**src/rtl/booth_mult_32x32_pkg.sv**
```systemverilog
// booth_mult_32x32_pkg: shared state encoding, widths and operand extension for the Booth multiplier
package booth_mult_32x32_pkg;
  typedef enum logic [1:0] {IDLE = 2'd0, RUN = 2'd1, DONE = 2'd2} state_t;
  localparam int OP_W = 32;
  localparam int PROD_W = 64;
  localparam int ITERS = 33;
  localparam int CNT_W = 6;
  function automatic logic [OP_W:0] ext33(input logic [OP_W-1:0] v, input logic sgn);
    return {sgn & v[OP_W-1], v};
  endfunction
endpackage

```
**src/rtl/booth_mult_32x32_if.sv**
```systemverilog
// booth_mult_32x32_if: operand/product handshake bundle; is_signed exists only with BOOTH_UNSIGNED_EN
interface booth_mult_32x32_if;
  import booth_mult_32x32_pkg::*;
  logic in_valid, in_ready, out_valid, out_ready, zero, busy;
  logic [OP_W-1:0] a, b;
  logic [PROD_W-1:0] product;
`ifdef BOOTH_UNSIGNED_EN
  logic is_signed;
`endif
  modport master (
`ifdef BOOTH_UNSIGNED_EN
    output is_signed,
`endif
    output in_valid, a, b, out_ready,
    input in_ready, out_valid, product, zero, busy
  );
  modport slave (
`ifdef BOOTH_UNSIGNED_EN
    input is_signed,
`endif
    input in_valid, a, b, out_ready,
    output in_ready, out_valid, product, zero, busy
  );
endinterface

```
**src/rtl/booth_mult_32x32_addsub.sv**
```systemverilog
// adder_subtractor_64bit: two's-complement add (s=0) or subtract (s=1)
module adder_subtractor_64bit import booth_mult_32x32_pkg::*; (
  input  logic [PROD_W-1:0] a,
  input  logic [PROD_W-1:0] b,
  input  logic              s,
  output logic [PROD_W-1:0] sum
);
  assign sum = a + (b ^ {PROD_W{s}}) + PROD_W'(s);
endmodule

```
**src/rtl/booth_mult_32x32.sv**
```systemverilog
// booth_mult_32x32: sequential radix-2 Booth multiplier, 33 steps per product.
// Define BOOTH_UNSIGNED_EN to add the is_signed operand-mode select.
module booth_mult_32x32 import booth_mult_32x32_pkg::*; (
  input logic clk,
  input logic rst,
  booth_mult_32x32_if.slave bus
);
  state_t state, next;
  logic [OP_W+1:0] acc, acc_n;
  logic [OP_W:0] m, q;
  logic q_m1, sgn, accept, last, done;
  logic [CNT_W-1:0] cnt;
  logic [PROD_W-1:0] sum, prod;
  logic [PROD_W-OP_W-3:0] unused_hi;
`ifdef BOOTH_UNSIGNED_EN
  assign sgn = bus.is_signed;
`else
  assign sgn = 1'b1;
`endif
  assign accept = bus.in_valid && state == IDLE;
  assign last = cnt == CNT_W'(ITERS - 1);
  assign done = state == DONE;
  // {Q[0],q_m1} = 10 subtracts, 01 adds; the adder output is only used when they differ
  adder_subtractor_64bit u_addsub (
    .a({{(PROD_W-OP_W-2){acc[OP_W+1]}}, acc}),
    .b({{(PROD_W-OP_W-1){m[OP_W]}}, m}),
    .s(q[0]),
    .sum(sum)
  );
  assign unused_hi = sum[PROD_W-1:OP_W+2];
  assign acc_n = (q[0] ^ q_m1) ? sum[OP_W+1:0] : acc;
  // {acc,q} is a 67-bit signed product; its low 64 bits are the result
  assign prod = {acc[PROD_W-OP_W-2:0], q};
  always_ff @(posedge clk or posedge rst)
    if (rst) state <= IDLE;
    else state <= next;
  always_comb
    next = state == IDLE ? (bus.in_valid ? RUN : IDLE) :
           state == RUN  ? (last ? DONE : RUN) :
           state == DONE ? (bus.out_ready ? IDLE : DONE) : IDLE;
  always_comb begin
    bus.in_ready = state == IDLE;
    bus.out_valid = done;
    bus.busy = state != IDLE;
    bus.product = done ? prod : '0;
    bus.zero = done && prod == '0;
  end
  always_ff @(posedge clk or posedge rst)
    if (rst) begin
      acc <= '0;
      m <= '0;
      q <= '0;
      q_m1 <= 1'b0;
      cnt <= '0;
    end else if (accept) begin
      acc <= '0;
      m <= ext33(bus.a, sgn);
      q <= ext33(bus.b, sgn);
      q_m1 <= 1'b0;
      cnt <= '0;
    end else if (state == RUN) begin
      {acc, q, q_m1} <= {acc_n[OP_W+1], acc_n, q};
      cnt <= cnt + 1'b1;
    end
endmodule
```
**src/flat_wrapper.sv**
```systemverilog
// flat-port wrapper written by rule: the top's interface ports become plain ports
module booth_mult_32x32_flat import booth_mult_32x32_pkg::*;
  (clk, rst, bus_in_valid, bus_a, bus_b, bus_out_ready, bus_in_ready, bus_out_valid, bus_product, bus_zero, bus_busy);
  booth_mult_32x32_if bus_i ();
  input logic clk;
  input logic rst;
  input wire logic [$bits(bus_i.in_valid)-1:0] bus_in_valid;
  input wire logic [$bits(bus_i.a)-1:0] bus_a;
  input wire logic [$bits(bus_i.b)-1:0] bus_b;
  input wire logic [$bits(bus_i.out_ready)-1:0] bus_out_ready;
  output wire logic [$bits(bus_i.in_ready)-1:0] bus_in_ready;
  output wire logic [$bits(bus_i.out_valid)-1:0] bus_out_valid;
  output wire logic [$bits(bus_i.product)-1:0] bus_product;
  output wire logic [$bits(bus_i.zero)-1:0] bus_zero;
  output wire logic [$bits(bus_i.busy)-1:0] bus_busy;
  assign bus_i.in_valid = bus_in_valid;
  assign bus_i.a = bus_a;
  assign bus_i.b = bus_b;
  assign bus_i.out_ready = bus_out_ready;
  assign bus_in_ready = bus_i.in_ready;
  assign bus_out_valid = bus_i.out_valid;
  assign bus_product = bus_i.product;
  assign bus_zero = bus_i.zero;
  assign bus_busy = bus_i.busy;
  booth_mult_32x32 u_core (.clk(clk), .rst(rst), .bus(bus_i));
endmodule
```
**config.mk**
```make
export PLATFORM = ihp-sg13g2
export DESIGN_NAME = booth_mult_32x32_flat
export DESIGN_NICKNAME = d
export VERILOG_FILES = /design/src/rtl/booth_mult_32x32_pkg.sv /design/src/rtl/booth_mult_32x32_if.sv /design/src/rtl/booth_mult_32x32_addsub.sv /design/src/rtl/booth_mult_32x32.sv /design/src/flat_wrapper.sv
export SDC_FILE = /design/constraint.sdc
export NUM_CORES = 1
export LEC_CHECK = 0
export BUFFER_PORTS_ARGS = -buffer_cell sg13g2_buf_2
export CORE_MARGIN = 20
export CORE_UTILIZATION = 35
export DETAILED_ROUTE_END_ITERATION = 8
export SLEW_MARGIN = 20
export SYNTH_ARGS = -nofsm -noshare
export SYNTH_HDL_FRONTEND = slang
export SYNTH_SLANG_ARGS = --single-unit
```
**constraint.sdc**
```tcl
create_clock -name clk -period 4.03 [get_ports clk]
set_input_delay 0.2015 -clock clk [delete_from_list [all_inputs] [get_ports clk]]
set_output_delay 0.2015 -clock clk [all_outputs]
set_load 0.005 [all_outputs]
```
# Yosys cells after proc, flatten, opt, wreduce, memory -nomap -nowiden
# Index checks and enable logic that the tools add are counted.
[totals] register_bits=108
[classes] n_mux=16 reduce_logical=6 bitwise_logic=2 eq_ne=3 add_sub_neg=3
[op_table] operator="$mux W34" count=3
[op_table] operator="$mux W33" count=2
[op_table] operator="$logic_not A64 Y1" count=1
[op_table] operator="$mux W64" count=1
[op_table] operator="$add A34 B1 Y34" count=1
[op_table] operator="$add A34 B34 Y34" count=1
[op_table] operator="$xor A34 B34 Y34" count=1
[op_table] operator="$mux W6" count=2
[op_table] operator="$mux W2" count=5
[op_table] operator="$add A6 B1 Y6 const B" count=1
[op_table] operator="$eq A6 B6 Y1 const B" count=1
[op_table] operator="$reduce_bool A2 Y1" count=2
[op_table] operator="$mux W1" count=3
[op_table] operator="$eq A2 B1 Y1 const B" count=1
[op_table] operator="$eq A2 B2 Y1 const B" count=1
[op_table] operator="$logic_and A1 B1 Y1" count=2
[op_table] operator="$logic_not A2 Y1" count=1
[op_table] operator="$xor A1 B1 Y1" count=1

# Longest topological paths before layout
# Gate-level depths: netlist (run 1).
[depth] depth_word=6 ltp_mapped=20 ltp_nobuf=14

# By module
# A second synthesis (run 1) with hierarchy kept.
[unflattened] hier_cells=2034 hier_area_um2=24825.0
[by_module_without_submodules] mod="adder_subtractor_64bit" instances=1 area_each_um2=15122.8 cells_per_inst=1497
[by_module_without_submodules] mod="booth_mult_32x32" instances=1 area_each_um2=9702.2 cells_per_inst=537

# Worst setup path before layout (run 1)
# OpenSTA, ideal clock, no wires.
[synth_timing] kind="register to register" start="register u_core.m[1]" end="register u_core.acc[30]" t_arrival_ns=2.141 path_buffers=3 synth_period_minus_slack_ns=2.263 slack_ns=1.767 t_required_ns=3.908 path_stages_with_launch=18 cell_sequence="dfrbpq_1 -> buf_16 -> nor2b_2 -> o21ai_1 -> and4_2 -> nor4_2 -> a221oi_1 -> o21ai_1 -> o21ai_1 -> buf_4 -> o21ai_1 -> buf_4 -> nor4_2 -> nor4_2 -> a21o_1 -> a21oi_2 -> xnor2_1 -> a21oi_2"
[synth_via] elab_chain_len=6
[synth_lines] element="from (decl)" line="booth_mult_32x32.sv:10" text="logic [OP_W:0] m, q;"
[synth_lines] element="from (signal assigned)" line="booth_mult_32x32.sv:57" text="m <= ext33(bus.a, sgn);"
[synth_lines] element="$xor A34 B34 Y34" line="booth_mult_32x32_addsub.sv:8" text="assign sum = a + (b ^ {PROD_W{s}}) + PROD_W'(s);"
[synth_lines] element="$add A34 B34 Y34" line="booth_mult_32x32_addsub.sv:8"
[synth_lines] element="$add A34 B1 Y34" line="booth_mult_32x32_addsub.sv:8"
[synth_lines] element="$mux W34" line="booth_mult_32x32.sv:31" text="assign acc_n = (q[0] ^ q_m1) ? sum[OP_W+1:0] : acc;"
[synth_lines] element="$mux W34" line="booth_mult_32x32.sv:61" text="end else if (state == RUN) begin"
[synth_lines] element="$mux W34" line="booth_mult_32x32.sv:55" text="end else if (accept) begin"
[synth_lines] element="to (signal assigned)" line="booth_mult_32x32.sv:62" text="{acc, q, q_m1} <= {acc_n[OP_W+1], acc_n, q};"
[synth_lines] element="to (decl)" line="booth_mult_32x32.sv:9" text="logic [OP_W+1:0] acc, acc_n;"
# Every way passes these cells. The select of a mux whose other input is x is not followed.
# A chain may end at the register's enable or synchronous reset.

# Worst setup path in the final report (run 1)
[layout_timing] start="register u_core.q[0]" end="register u_core.acc[30]"
[layout_via] elab_chain_len=6 word_cells_on_any_way=7 cone_classes="add/sub: 2; mux: 3; bitwise: 2"
[layout_lines] element="from (decl)" line="booth_mult_32x32.sv:10"
[layout_lines] element="from (signal assigned)" line="booth_mult_32x32.sv:58" text="q <= ext33(bus.b, sgn);"
[layout_lines] element="from (signal assigned)" line="booth_mult_32x32.sv:62"
[layout_lines] element="$xor A34 B34 Y34" line="booth_mult_32x32_addsub.sv:8"
[layout_lines] element="$add A34 B34 Y34" line="booth_mult_32x32_addsub.sv:8"
[layout_lines] element="$add A34 B1 Y34" line="booth_mult_32x32_addsub.sv:8"
[layout_lines] element="$mux W34 *" line="booth_mult_32x32.sv:31"
[layout_lines] element="$mux W34 *" line="booth_mult_32x32.sv:61"
[layout_lines] element="$mux W34 *" line="booth_mult_32x32.sv:55"
# Mark *: on every way between the ends. The rest lies on a longest branch, timed or not. The select of a mux whose other input is x is not followed.

==> results of run 1 <==
layout by cell type, fill, tap and decap left out, drive strengths merged:
master	count
buf	276
nand2	157
nor2	123
dfrbpq	107
o21ai	81
and2	77
xnor2	75
a21oi	72
a22oi	50
inv	46
nand3	43
a221oi	37
xor2	36
mux2	33
nand2b	28
nor4	27
nor3	26
nor2b	23
nand4	18
or2	18
a21o	17
and3	9
nand3b	8
or3	6
and4	5
or4	4
cell type report:
type / count / area, µm² / area share [%]
multi-input cells: 973 / 9870 / 54.1
flip-flops and latches: 107 / 5240 / 28.7
repair buffers: 259 / 2130 / 11.7
clock buffers: 17 / 749 / 4.11
inverters: 41 / 225 / 1.23
clock inverters: 5 / 27.2 / 0.149
layer usage:
| metal | vias up | track usage, % | share of wire (%) | wire, µm |
|---|---|---|---|---|
| Metal5 | - | 0 | 0.17 | 67 |
| Metal4 | 8 | 0.0132 | 3.1 | 1230 |
| Metal3 | 210 | 13.4 | 47 | 18800 |
| Metal2 | 4138 | 18.7 | 49 | 19500 |
| Metal1 | 4634 | - | - | - |
kinds of logic (layout without fill, tap and decap cells):
logic type,Yosys count,count (layout),share of synthesized area (%)
AO/OA/AOI/OAI,257,257,16.4
XOR/XNOR,111,111,9.79
buffers and inverters,172,322,8.21
flip-flops,107,107,31.8
multiplexers,33,33,3.64
AND/OR/NAND/NOR,572,572,30.1
flip-flops by register name (all words and copies together), names as in the netlist:
register and flops:
u_core.acc 33, u_core.cnt 6, u_core.m 32, u_core.q_m1 1, u_core.q 33, u_core.state 2
worst max path at each step:
stage / from / end / cells after the start
global route: u_core.q[0]$_DFFE_PP0P_ / u_core.acc[30]$_DFFE_PP0P_ / 16
finish: u_core.q[0]$_DFFE_PP0P_ / u_core.acc[30]$_DFFE_PP0P_ / 16
CTS: u_core.q[0]$_DFFE_PP0P_ / u_core.acc[30]$_DFFE_PP0P_ / 16
global placement: u_core.q[0]$_DFFE_PP0P_ / u_core.acc[30]$_DFFE_PP0P_ / 16
detailed placement: u_core.q[0]$_DFFE_PP0P_ / u_core.acc[30]$_DFFE_PP0P_ / 16
floorplan: u_core.m[1]$_DFFE_PP0P_ / u_core.acc[30]$_DFFE_PP0P_ / 17
per-stage QoR:
step                cell area [µm²]  instances  worst slack (ns)
CTS                           18200       1402             0.934
floorplan                     16500       1252              1.77
global route                  18200       1402             0.592
finish                        18200       1402             0.871
detailed placement            17500       1380             0.968
global placement              17500       1380              1.05
==> results.md, run 1 <==
- Die Width: 257 µm
- Hold Path Sink: u_core.state[1]$_DFF_PP0_
- Setup crit end kind: flip-flop
- Avg WL per Cell: 28.2 µm
- CP startpoint kind: flip-flop
- Worst min-delay path class: in -> reg
- P&R area growth vs syn: 10.8%
- Critical-path cell list: buf_2 -> buf_1 -> xor2_1 -> a21oi_1 -> and4_2 -> nor4_2 -> a221oi_1 -> o21ai_1 -> o21ai_1 -> o21ai_1 -> nor4_1 -> nor4_2 -> a21o_1 -> a21oi_2 -> xnor2_1 -> a21oi_2
- Vias in the first global route: 9052
- Largest net degree at the start of global routing: 17
- Worst Skew: 0.00428 ns
- Final TNS setup: 0 ns
- Avg Cell Area, Syn: 13.2 µm²
- Unrepaired setup endpoints after global routing: false
- Top cells by count, synth: nand2_1, nor2_1, dfrbpq_1
- Most common cell in the netlist: nand2_1
- Max cap viols: 0
- R2R Path End: u_core.acc[30]$_DFFE_PP0P_
- Worst Hold Launch: bus_out_ready
- Hpwl dp: 31800 µm
- Post-Syn Nets: 1320
- Synth Warn #: 1
- PortBufs: 135
- Final hold violations: 0
- Hold Path Depth: 2
- Final setup viols: 0
- Clock transition at path regs: 0.03 ns
- Yosys top cell area share: 31.8%
- Crit path max fanout: 8
- Failing checks: max-fanout violations
- Worst-margin pin slew: 0.438 ns
- Final Util: 39.8%
- CTS tree: built
- Total wire length: 39600 µm
- FF-to-FF Start: u_core.q[0]$_DFFE_PP0P_
- Outcome: finished with violations
- Clock tree root buffer cell: buf_8
- Top_reg_cell synth: dfrbpq_1
- Worst Path Required: 4.21 ns
- Crit path max-delay family: compound AO/OA/AOI/OAI gates
- IO Count: 136
- Placement Rows: 56
- DR pass1 iterations: 4
- Max transition margin: 82.6%
- Max-slew violation count: 0
- TritonCTS Buffers: 17
- Fillers: 2989
- Starting DRT DRC Count: 646
- Core area: 45800 µm²
- Crit path DAT: 3.34 ns
- Grt ovf: 0
- Mapped Cells: 1252
- Gpl congestion: 0.573
- Final Cycle Share: 78.4%
- Unique masters post-synth: 35
- Post-CTS resize count: 0
- Critical Path Max Stage Delay: 0.33 ns
- Die H: 257 µm
- Routed vias/inst: 6.41
- Area contributors post-synth: dfrbpq_1, nand2_1, xnor2_1
- Fraction of layout cells with a size suffix above 1: 11.8%
- Cts hold-fix bufs: 0
- Reg2reg setup slack: 0.87 ns
- Post-CTS Setup Inserts: 0
- Achievable clock frequency: 317 MHz
- Ant. Diodes: 0
- Setup CP Type: reg -> reg
- Worst Reg-to-Reg Cells: 16
- Global-route wire length before repair: 60800 µm
- Worst Path Buf+Inv: 2
- Most used cell, CP: o21ai_1
- Synth area leader: dfrbpq_1
- Worst path slowest cell: o21ai_1
- Total GRT Usage: 7.88%
- Synthesized flop and latch total: 107
- Routed Antenna Nets: 0
- DRC viols: 0
- H-tree depth: 4
- Mapped cell area: 16500 µm²
- Starting Density: 35.9%
- Max-fanout violation count: 1
- Sequential share of the synthesized area: 31.8%
- Hold WS: 0.0592 ns
- Initial antenna violation count: 0
- Clock Sinks: 107
- Tmin final: 3.16 ns
- DR vias: 8990
- Clock Path Buffers: 2
- Nets: 1467
- DIE AREA: 66000 µm²
- # Taps: 0
- Clock latency on the worst-skew pair: 0.30 ns
Power of run 1 is left out: the tool's default activity adds up to more than one toggle a clock period on the data nets, which glitch-free logic cannot reach.
==> run 2, diff against run 1 <==
==> constraint.sdc (replaced) <==
create_clock -name clk -period 2.77 [get_ports clk]
set_input_delay 0.1385 -clock clk [delete_from_list [all_inputs] [get_ports clk]]
set_output_delay 0.1385 -clock clk [all_outputs]
set_load 0.005 [all_outputs]
==> run 2 against run 1 <==
The flow still finishes with violations (max-fanout violations). First-iteration DRC count fell by 26%. Sequential cell count is the same. Non-clock buffer count rose by 46. Routed wire length is 2.2% higher. Setup slack got worse by 0.66 ns. Register-to-register slack got worse by 0.66 ns. Die area stayed put. Via count increased by 2.8%. Fmax grew 23%. Sequential share of layout area shrank 0.91 points. Critical endpoint is now u_core.acc[17]$_DFFE_PP0P_.
==> results.md, run 2 (synthesized netlist as in run 1, its figures left out) <==
- DR pass1 iterations: 5 (+1)
- Routed vias/inst: 6.39 (-0.42%)
- Critical-path cell list: nor2b_2 -> o21ai_1 -> and4_2 -> nor4_2 -> buf_2 -> o21ai_1 -> a21oi_1 -> a221oi_1 -> or3_1 -> a22oi_1 -> nor3_1 -> nor4_2 -> xor2_1 -> a21o_1 -> and4_1
- PortBufs: 135 (unchanged)
- Final hold violations: 0 (unchanged)
- Max transition margin: 83.1% (+0.58 points)
- Clock tree root buffer cell: buf_8
- Worst Skew: 0.0177 ns (+0.0134 ns)
- Global-route wire length before repair: 62300 µm (+2.3%)
- Post-place instance area: 17600 µm² (+0.69%)
- Die H: 257 µm (unchanged)
- Clock Path Buffers: 2 (unchanged)
- TritonCTS Buffers: 17 (unchanged)
- Hold WS: 0.0322 ns (-0.0270 ns)
- Crit path max-delay family: simple AND/OR/NAND/NOR gates
- DR vias: 9246 (+2.8%)
- Max-slew violation count: 0 (unchanged)
- Routed Antenna Nets: 0 (unchanged)
- Worst-margin pin slew: 0.423 ns (-0.0145 ns)
- Fraction of layout cells with a size suffix above 1: 12.2% (+0.45 points)
- Pre-CTS WS: 0.0820 ns (-0.886 ns)
- Clock transition at path regs: 0.03 ns (about the same)
- Total wire length: 40400 µm (+2.2%)
- Hpwl dp: 32400 µm (+1.9%)
- Final setup viols: 0 (unchanged)
- PnR worst setup slack: 0.211 ns (-0.659 ns)
- Setup crit end kind: flip-flop
- Inst Count DP: 1394 (+1.0%)
- Crit path max fanout: 6 (-2)
- Failing checks: max-fanout violations
- Initial antenna violation count: 0 (unchanged)
- Tmin final: 2.56 ns (-0.601 ns)
- Total GRT Usage: 8.03% (+0.14 points)
- Clock latency on the worst-skew pair: 0.31 ns (about the same)
- Core area: 45800 µm² (unchanged)
- Worst path slowest cell: dfrbpq_1
- Design area: 18800 µm² (+3.3%)
- Max-fanout violation count: 1 (unchanged)
- Achievable clock frequency: 391 MHz (+23%)
- P&R area growth vs syn: 14.5%
- Biggest regs: u_core.acc (33), u_core.q (33), u_core.m (32)
- Critical Path Max Stage Delay: 0.26 ns (-0.07 ns)
- Clock Sinks: 107 (unchanged)
- Worst Path Buf+Inv: 1 (-1)
- Worst Path Required: 2.95 ns (-1.26 ns)
- CTS tree: built
- Nets: 1513 (+3.1%)
- Die Width: 257 µm (unchanged)
- Most common cell after layout, fill and taps aside: nand2_1
- Starting DRT DRC Count: 478 (-26%)
- Grt ovf: 0 (unchanged)
- H-tree depth: 4 (unchanged)
- Most frequent cells in the layout: nand2_1, buf_2, buf_1, nor2_1, dfrbpq_1
- DIE AREA: 66000 µm² (unchanged)
- Max cap viols: 0 (unchanged)
- Setup CP Type: reg -> reg
- Crit path DAT: 2.74 ns (-0.60 ns)
- DRC viols: 0 (unchanged)
- Largest net degree at the start of global routing: 17 (unchanged)
- Avg WL per Cell: 27.9 µm (-1.1%)
- Non-filler cells, final: 1448 (+3.3%)
- Placement Rows: 56 (unchanged)
- Outcome: finished with violations
- # Taps: 0 (unchanged)
- Vias in the first global route: 9339 (+3.2%)
- IO Count: 136 (unchanged)
- Worst min-delay path class: in -> reg
- CP startpoint kind: flip-flop
- Starting Density: 35.9% (unchanged)
- Final Cycle Share: 92.4% (+14 points)
- Gpl congestion: 0.574 (+0.17%)
- Ant. Diodes: 0 (unchanged)
-- run 2: cell types whose count changed in the layout (fill, tap and decap cells not counted) --
cell,previous run,this run
buf_2,136,144
dfrbpq_1,107,106
nor4_2,5,7
nor4_1,22,20
dfrbpq_2,0,1
dlygate4sd3_1,0,24
buf_1,123,136
buf_8,1,2
-- run 2: what timing repair did --
item	in CTS	in global routing
resized for setup	0	8
endpoints found under the setup margin	0	11
setup buffers	0	8
hold endpoints to repair	14	10
hold buffers	14	10
-- run 2: worst paths after layout --
kind,endpoint,depth (start not counted),slack [ns],from
min reg2reg,u_core.m[14]$_DFFE_PP0P_,1,0.32,u_core.m[14]$_DFFE_PP0P_
max in group asynchronous,u_core.m[28]$_DFFE_PP0P_,5,1.74,rst
min in group asynchronous,u_core.q[14]$_DFFE_PP0P_,2,0.22,rst
max reg2reg,u_core.acc[17]$_DFFE_PP0P_,15,0.21,u_core.m[1]$_DFFE_PP0P_
min,u_core.m[4]$_DFFE_PP0P_,2,0.03,bus_a[4]
max,u_core.acc[17]$_DFFE_PP0P_,15,0.21,u_core.m[1]$_DFFE_PP0P_
-- run 2: area by class of cell --
| cell class | count | area (µm²) |
|---|---|---|
| fillers | 2999 | 27000 |
| multi-input cells | 973 | 9890 |
| flip-flops and latches | 107 | 5240 |
| repair buffers | 305 | 2710 |
| clock buffers | 17 | 749 |
| inverters | 41 | 225 |
| clock inverters | 5 | 27.2 |
-- run 2: layer usage --
layer   global-route usage (%)  wire length [µm]  vias to the layer above
Metal4                   0.264              1570                        4
Metal3                    14.0             19400                      234
Metal5                       0                 8                        -
Metal1                       -                 -                     4728
Metal2                    18.3             19400                     4280
-- run 2: stage by stage --
stage	setup TNS (ns)	utilization, %
after global placement	0	38.4
final	0	41.1
after CTS	0	40.6
after detailed placement	0	38.4
after floorplan	0	-
after global routing	-0.0241	41.1
Power of run 2 is left out for the same reason.
==> run 3, diff against run 2 <==
--- a/config.mk
+++ b/config.mk
@@ -5,6 +5,7 @@
 export SDC_FILE = /design/constraint.sdc
 export NUM_CORES = 1
 export LEC_CHECK = 0
+export ABC_AREA = 1
 export BUFFER_PORTS_ARGS = -buffer_cell sg13g2_buf_2
 export CORE_MARGIN = 20
 export CORE_UTILIZATION = 35
==> run 3 against run 2 <==
The flow still finishes with violations (max-fanout violations). Highest routed layer unchanged. Register-to-register slack about the same. Setup slack gained 0.0062 ns. Synthesized area shrank 26%. Critical endpoint is now u_core.acc[31]$_DFFE_PP0P_.
==> results.md, run 3 <==
- Failing checks: max-fanout violations
- Outcome: finished with violations
- DR pass1 iterations: 4 (-1)
- Max cap viols: 0 (unchanged)
- Crit path DAT: 2.73 ns (about the same)
- Mapped cell area: 12200 µm² (-26%)
- Global-route wire length before repair: 41100 µm (-34%)
- Initial antenna violation count: 0 (unchanged)
- Compound-Gate Fraction of Synth Area: 16.0% (-0.43 points)
- Reg area: 5240 µm² (unchanged)
- Tmin final: 2.55 ns (-0.00622 ns)
- Top_reg_cell synth: dfrbpq_1
- Max-fanout violation count: 1 (unchanged)
- Worst min-delay path class: in -> reg
- Post-synthesis xor/xnor area fraction: 4.65% (-5.1 points)
- Avg Cell Area, Syn: 13.7 µm² (+4.5%)
- Mapped Cells: 887 (-29%)
- Starting Density: 36.1% (+0.13 points)
- Die Width: 227 µm (-12%)
- Post-synthesis mux area share: 4.77% (+1.1 points)
- TritonCTS Buffers: 17 (unchanged)
- Clock transition at path regs: 0.03 ns (about the same)
- Clock tree root buffer cell: buf_8
- Placement Rows: 48 (-14%)
- Total GRT Usage: 6.87% (-1.2 points)
- Vias in the first global route: 6491 (-30%)
- Nets: 1159 (-23%)
- Post-Syn Nets: 955 (-28%)
- Worst Skew: 0.00310 ns (-0.0146 ns)
- PortBufs: 135 (unchanged)
- Largest family of logic cells by synthesized area: simple AND/OR/NAND/NOR gates
- Final hold violations: 0 (unchanged)
- Post-synthesis simple-gate area fraction: 22.7% (-7.4 points)
- Ant. Diodes: 0 (unchanged)
- Die H: 227 µm (-12%)
- Unrepaired setup endpoints after global routing: true
- Area contributors post-synth: dfrbpq_1, nor2_1, inv_1
- Setup CP Type: reg -> reg
- Max transition margin: 84.0% (+0.89 points)
- Achievable clock frequency: 392 MHz (+0.24%)
- Yosys top cell area share: 43.0% (+11 points)
- H-tree depth: 4 (unchanged)
- Footprint of the multi-input gates: 5860 µm² (-41%)
- Worst path slowest cell: dfrbpq_2
- Most common cell after layout, fill and taps aside: nor2_1
- Synthesized flop and latch total: 107 (unchanged)
- Final Cycle Share: 92.1% (-0.22 points)
- Worst Path Required: 2.95 ns (about the same)
- Top cells by count, synth: nor2_1, inv_1, dfrbpq_1
- DR vias: 6220 (-33%)
- Most common cell in the netlist: nor2_1
- CP startpoint kind: flip-flop
- Worst-margin pin slew: 0.401 ns (-0.0224 ns)
- Hpwl dp: 21700 µm (-33%)
- Routed vias/inst: 5.69 (-11%)
- Grt ovf: 0 (unchanged)
- Synth area leader: dfrbpq_1
- Setup crit end kind: flip-flop
- IO Count: 136 (unchanged)
- Synth Warn #: 1 (unchanged)
- Biggest regs: u_core.acc (33), u_core.q (33), u_core.m (32)
- Total wire length: 26700 µm (-34%)
- Sequential share of the synthesized area: 43.0% (+11 points)
- Unique masters post-synth: 25 (-29%)
- Fraction of layout cells with a size suffix above 1: 19.1% (+6.9 points)
- Core area: 33800 µm² (-26%)
- Hold WS: 0.0281 ns (-0.00416 ns)
- Starting DRT DRC Count: 243 (-49%)
- Most frequent cells in the layout: nor2_1, inv_1, buf_2, dfrbpq_1, buf_1
- CTS tree: built
- P&R area growth vs syn: 19.3%
- Clock latency on the worst-skew pair: 0.30 ns (about the same)
- Routed Antenna Nets: 0 (unchanged)
- # Taps: 0 (unchanged)
- DRC viols: 0 (unchanged)
- Crit path max fanout: 7 (+1)
- Most used cell, CP: nand2_2
- Max-slew violation count: 0 (unchanged)
- Avg WL per Cell: 24.4 µm (-13%)
- DIE AREA: 51300 µm² (-22%)
- Critical Path Max Stage Delay: 0.25 ns (about the same)
- Fillers: 2159 (-28%)
- Gpl congestion: 0.574 (about the same)
- Final setup viols: 0 (unchanged)
- Largest net degree at the start of global routing: 17 (unchanged)
- Clock Sinks: 107 (unchanged)
- Clock Path Buffers: 2 (unchanged)
[run 3: changes by cell type after synthesis, moves of 19 or more]
cell	before	now
nand2_1	157	55
inv_1	40	137
and2_1	77	6
xnor2_1	75	7
buf_1	94	35
nand2_2	0	48
a221oi_1	37	0
nor2_1	123	150
buf_2	26	2
nor3_1	26	4
nand2b_1	28	9
[run 3: worst max-delay path, delay by kind of cell, from the launching register on]
| family | cells | cell delay [ns] |
|---|---|---|
| and+or+nand+nor | 33 | 1.93 |
| buffers and inverters | 1 | 0.10 |
| AOI/OAI and AO/OA | 1 | 0.06 |
| xor gates and xnor gates | 1 | 0.11 |
| DFF | 1 | 0.25 |
[run 3: kinds of logic (layout without fill, tap and decap cells)]
group | count (synthesis) | after routing
AND/OR/NAND/NOR | 331 | 331
XOR/XNOR | 39 | 39
buffers and inverters | 176 | 383
flip-flops | 107 | 107
AO/OA/AOI/OAI | 202 | 202
multiplexers | 32 | 32
[run 3: cell type report]
type | count | share of cell area, %
Sequential cell | 107 | 36.1
Timing Repair Buffer | 223 | 13.0
Clock buffer | 17 | 5.16
Inverter | 138 | 5.26
Multi-Input combinational cell | 604 | 40.3
Clock inverter | 5 | 0.187
[run 3: worst paths after layout]
| path | cells after the start | slack (ns) | endpoint | from |
|---|---|---|---|---|
| setup reg to reg | 36 | 0.22 | u_core.acc[31]$_DFFE_PP0P_ | u_core.q[0]$_DFFE_PP0P_ |
| setup / recovery | 36 | 0.22 | u_core.acc[31]$_DFFE_PP0P_ | u_core.q[0]$_DFFE_PP0P_ |
| hold reg to reg | 1 | 0.29 | u_core.cnt[5]$_DFFE_PP0P_ | u_core.cnt[5]$_DFFE_PP0P_ |
| hold / removal | 2 | 0.03 | u_core.m[27]$_DFFE_PP0P_ | bus_a[27] |
| max in group asynchronous | 6 | 1.75 | u_core.q[9]$_DFFE_PP0P_ | rst |
| min in group asynchronous | 3 | 0.29 | u_core.acc[6]$_DFFE_PP0P_ | rst |
[run 3: metal layers]
layer   track usage, %  part of all wire, %  wire [µm]
Metal2            15.4                   50      13400
Metal3            12.4                   48      12900
Metal4         0.00857                  1.2        327
Metal5               0                0.011          3
[run 3: stage by stage]
step	setup slack (ns)	cells	util (%)	instance area, µm²	setup TNS (ns)
2_1_floorplan	0.426	887	-	12200	0
3_3_place_gp	0.0856	1052	40.2	13600	0
3_5_place_dp	-0.0106	1052	40.2	13600	-0.0106
4_1_cts	0.0688	1075	42.6	14400	0
5_1_grt	-0.0176	1094	43.0	14500	-0.0391
6_report	0.218	1094	43.0	14500	0
[run 3: repair_timing]
action / 4_1_cts / 5_1_grt
hold buffers: 1 / 0
resized for setup: 2 / 2
pin swaps: 0 / 7
setup buffers: 0 / 19
hold endpoints to repair: 1 / 0
setup endpoints to repair: 2 / 8
Power of run 3 is left out for the same reason.
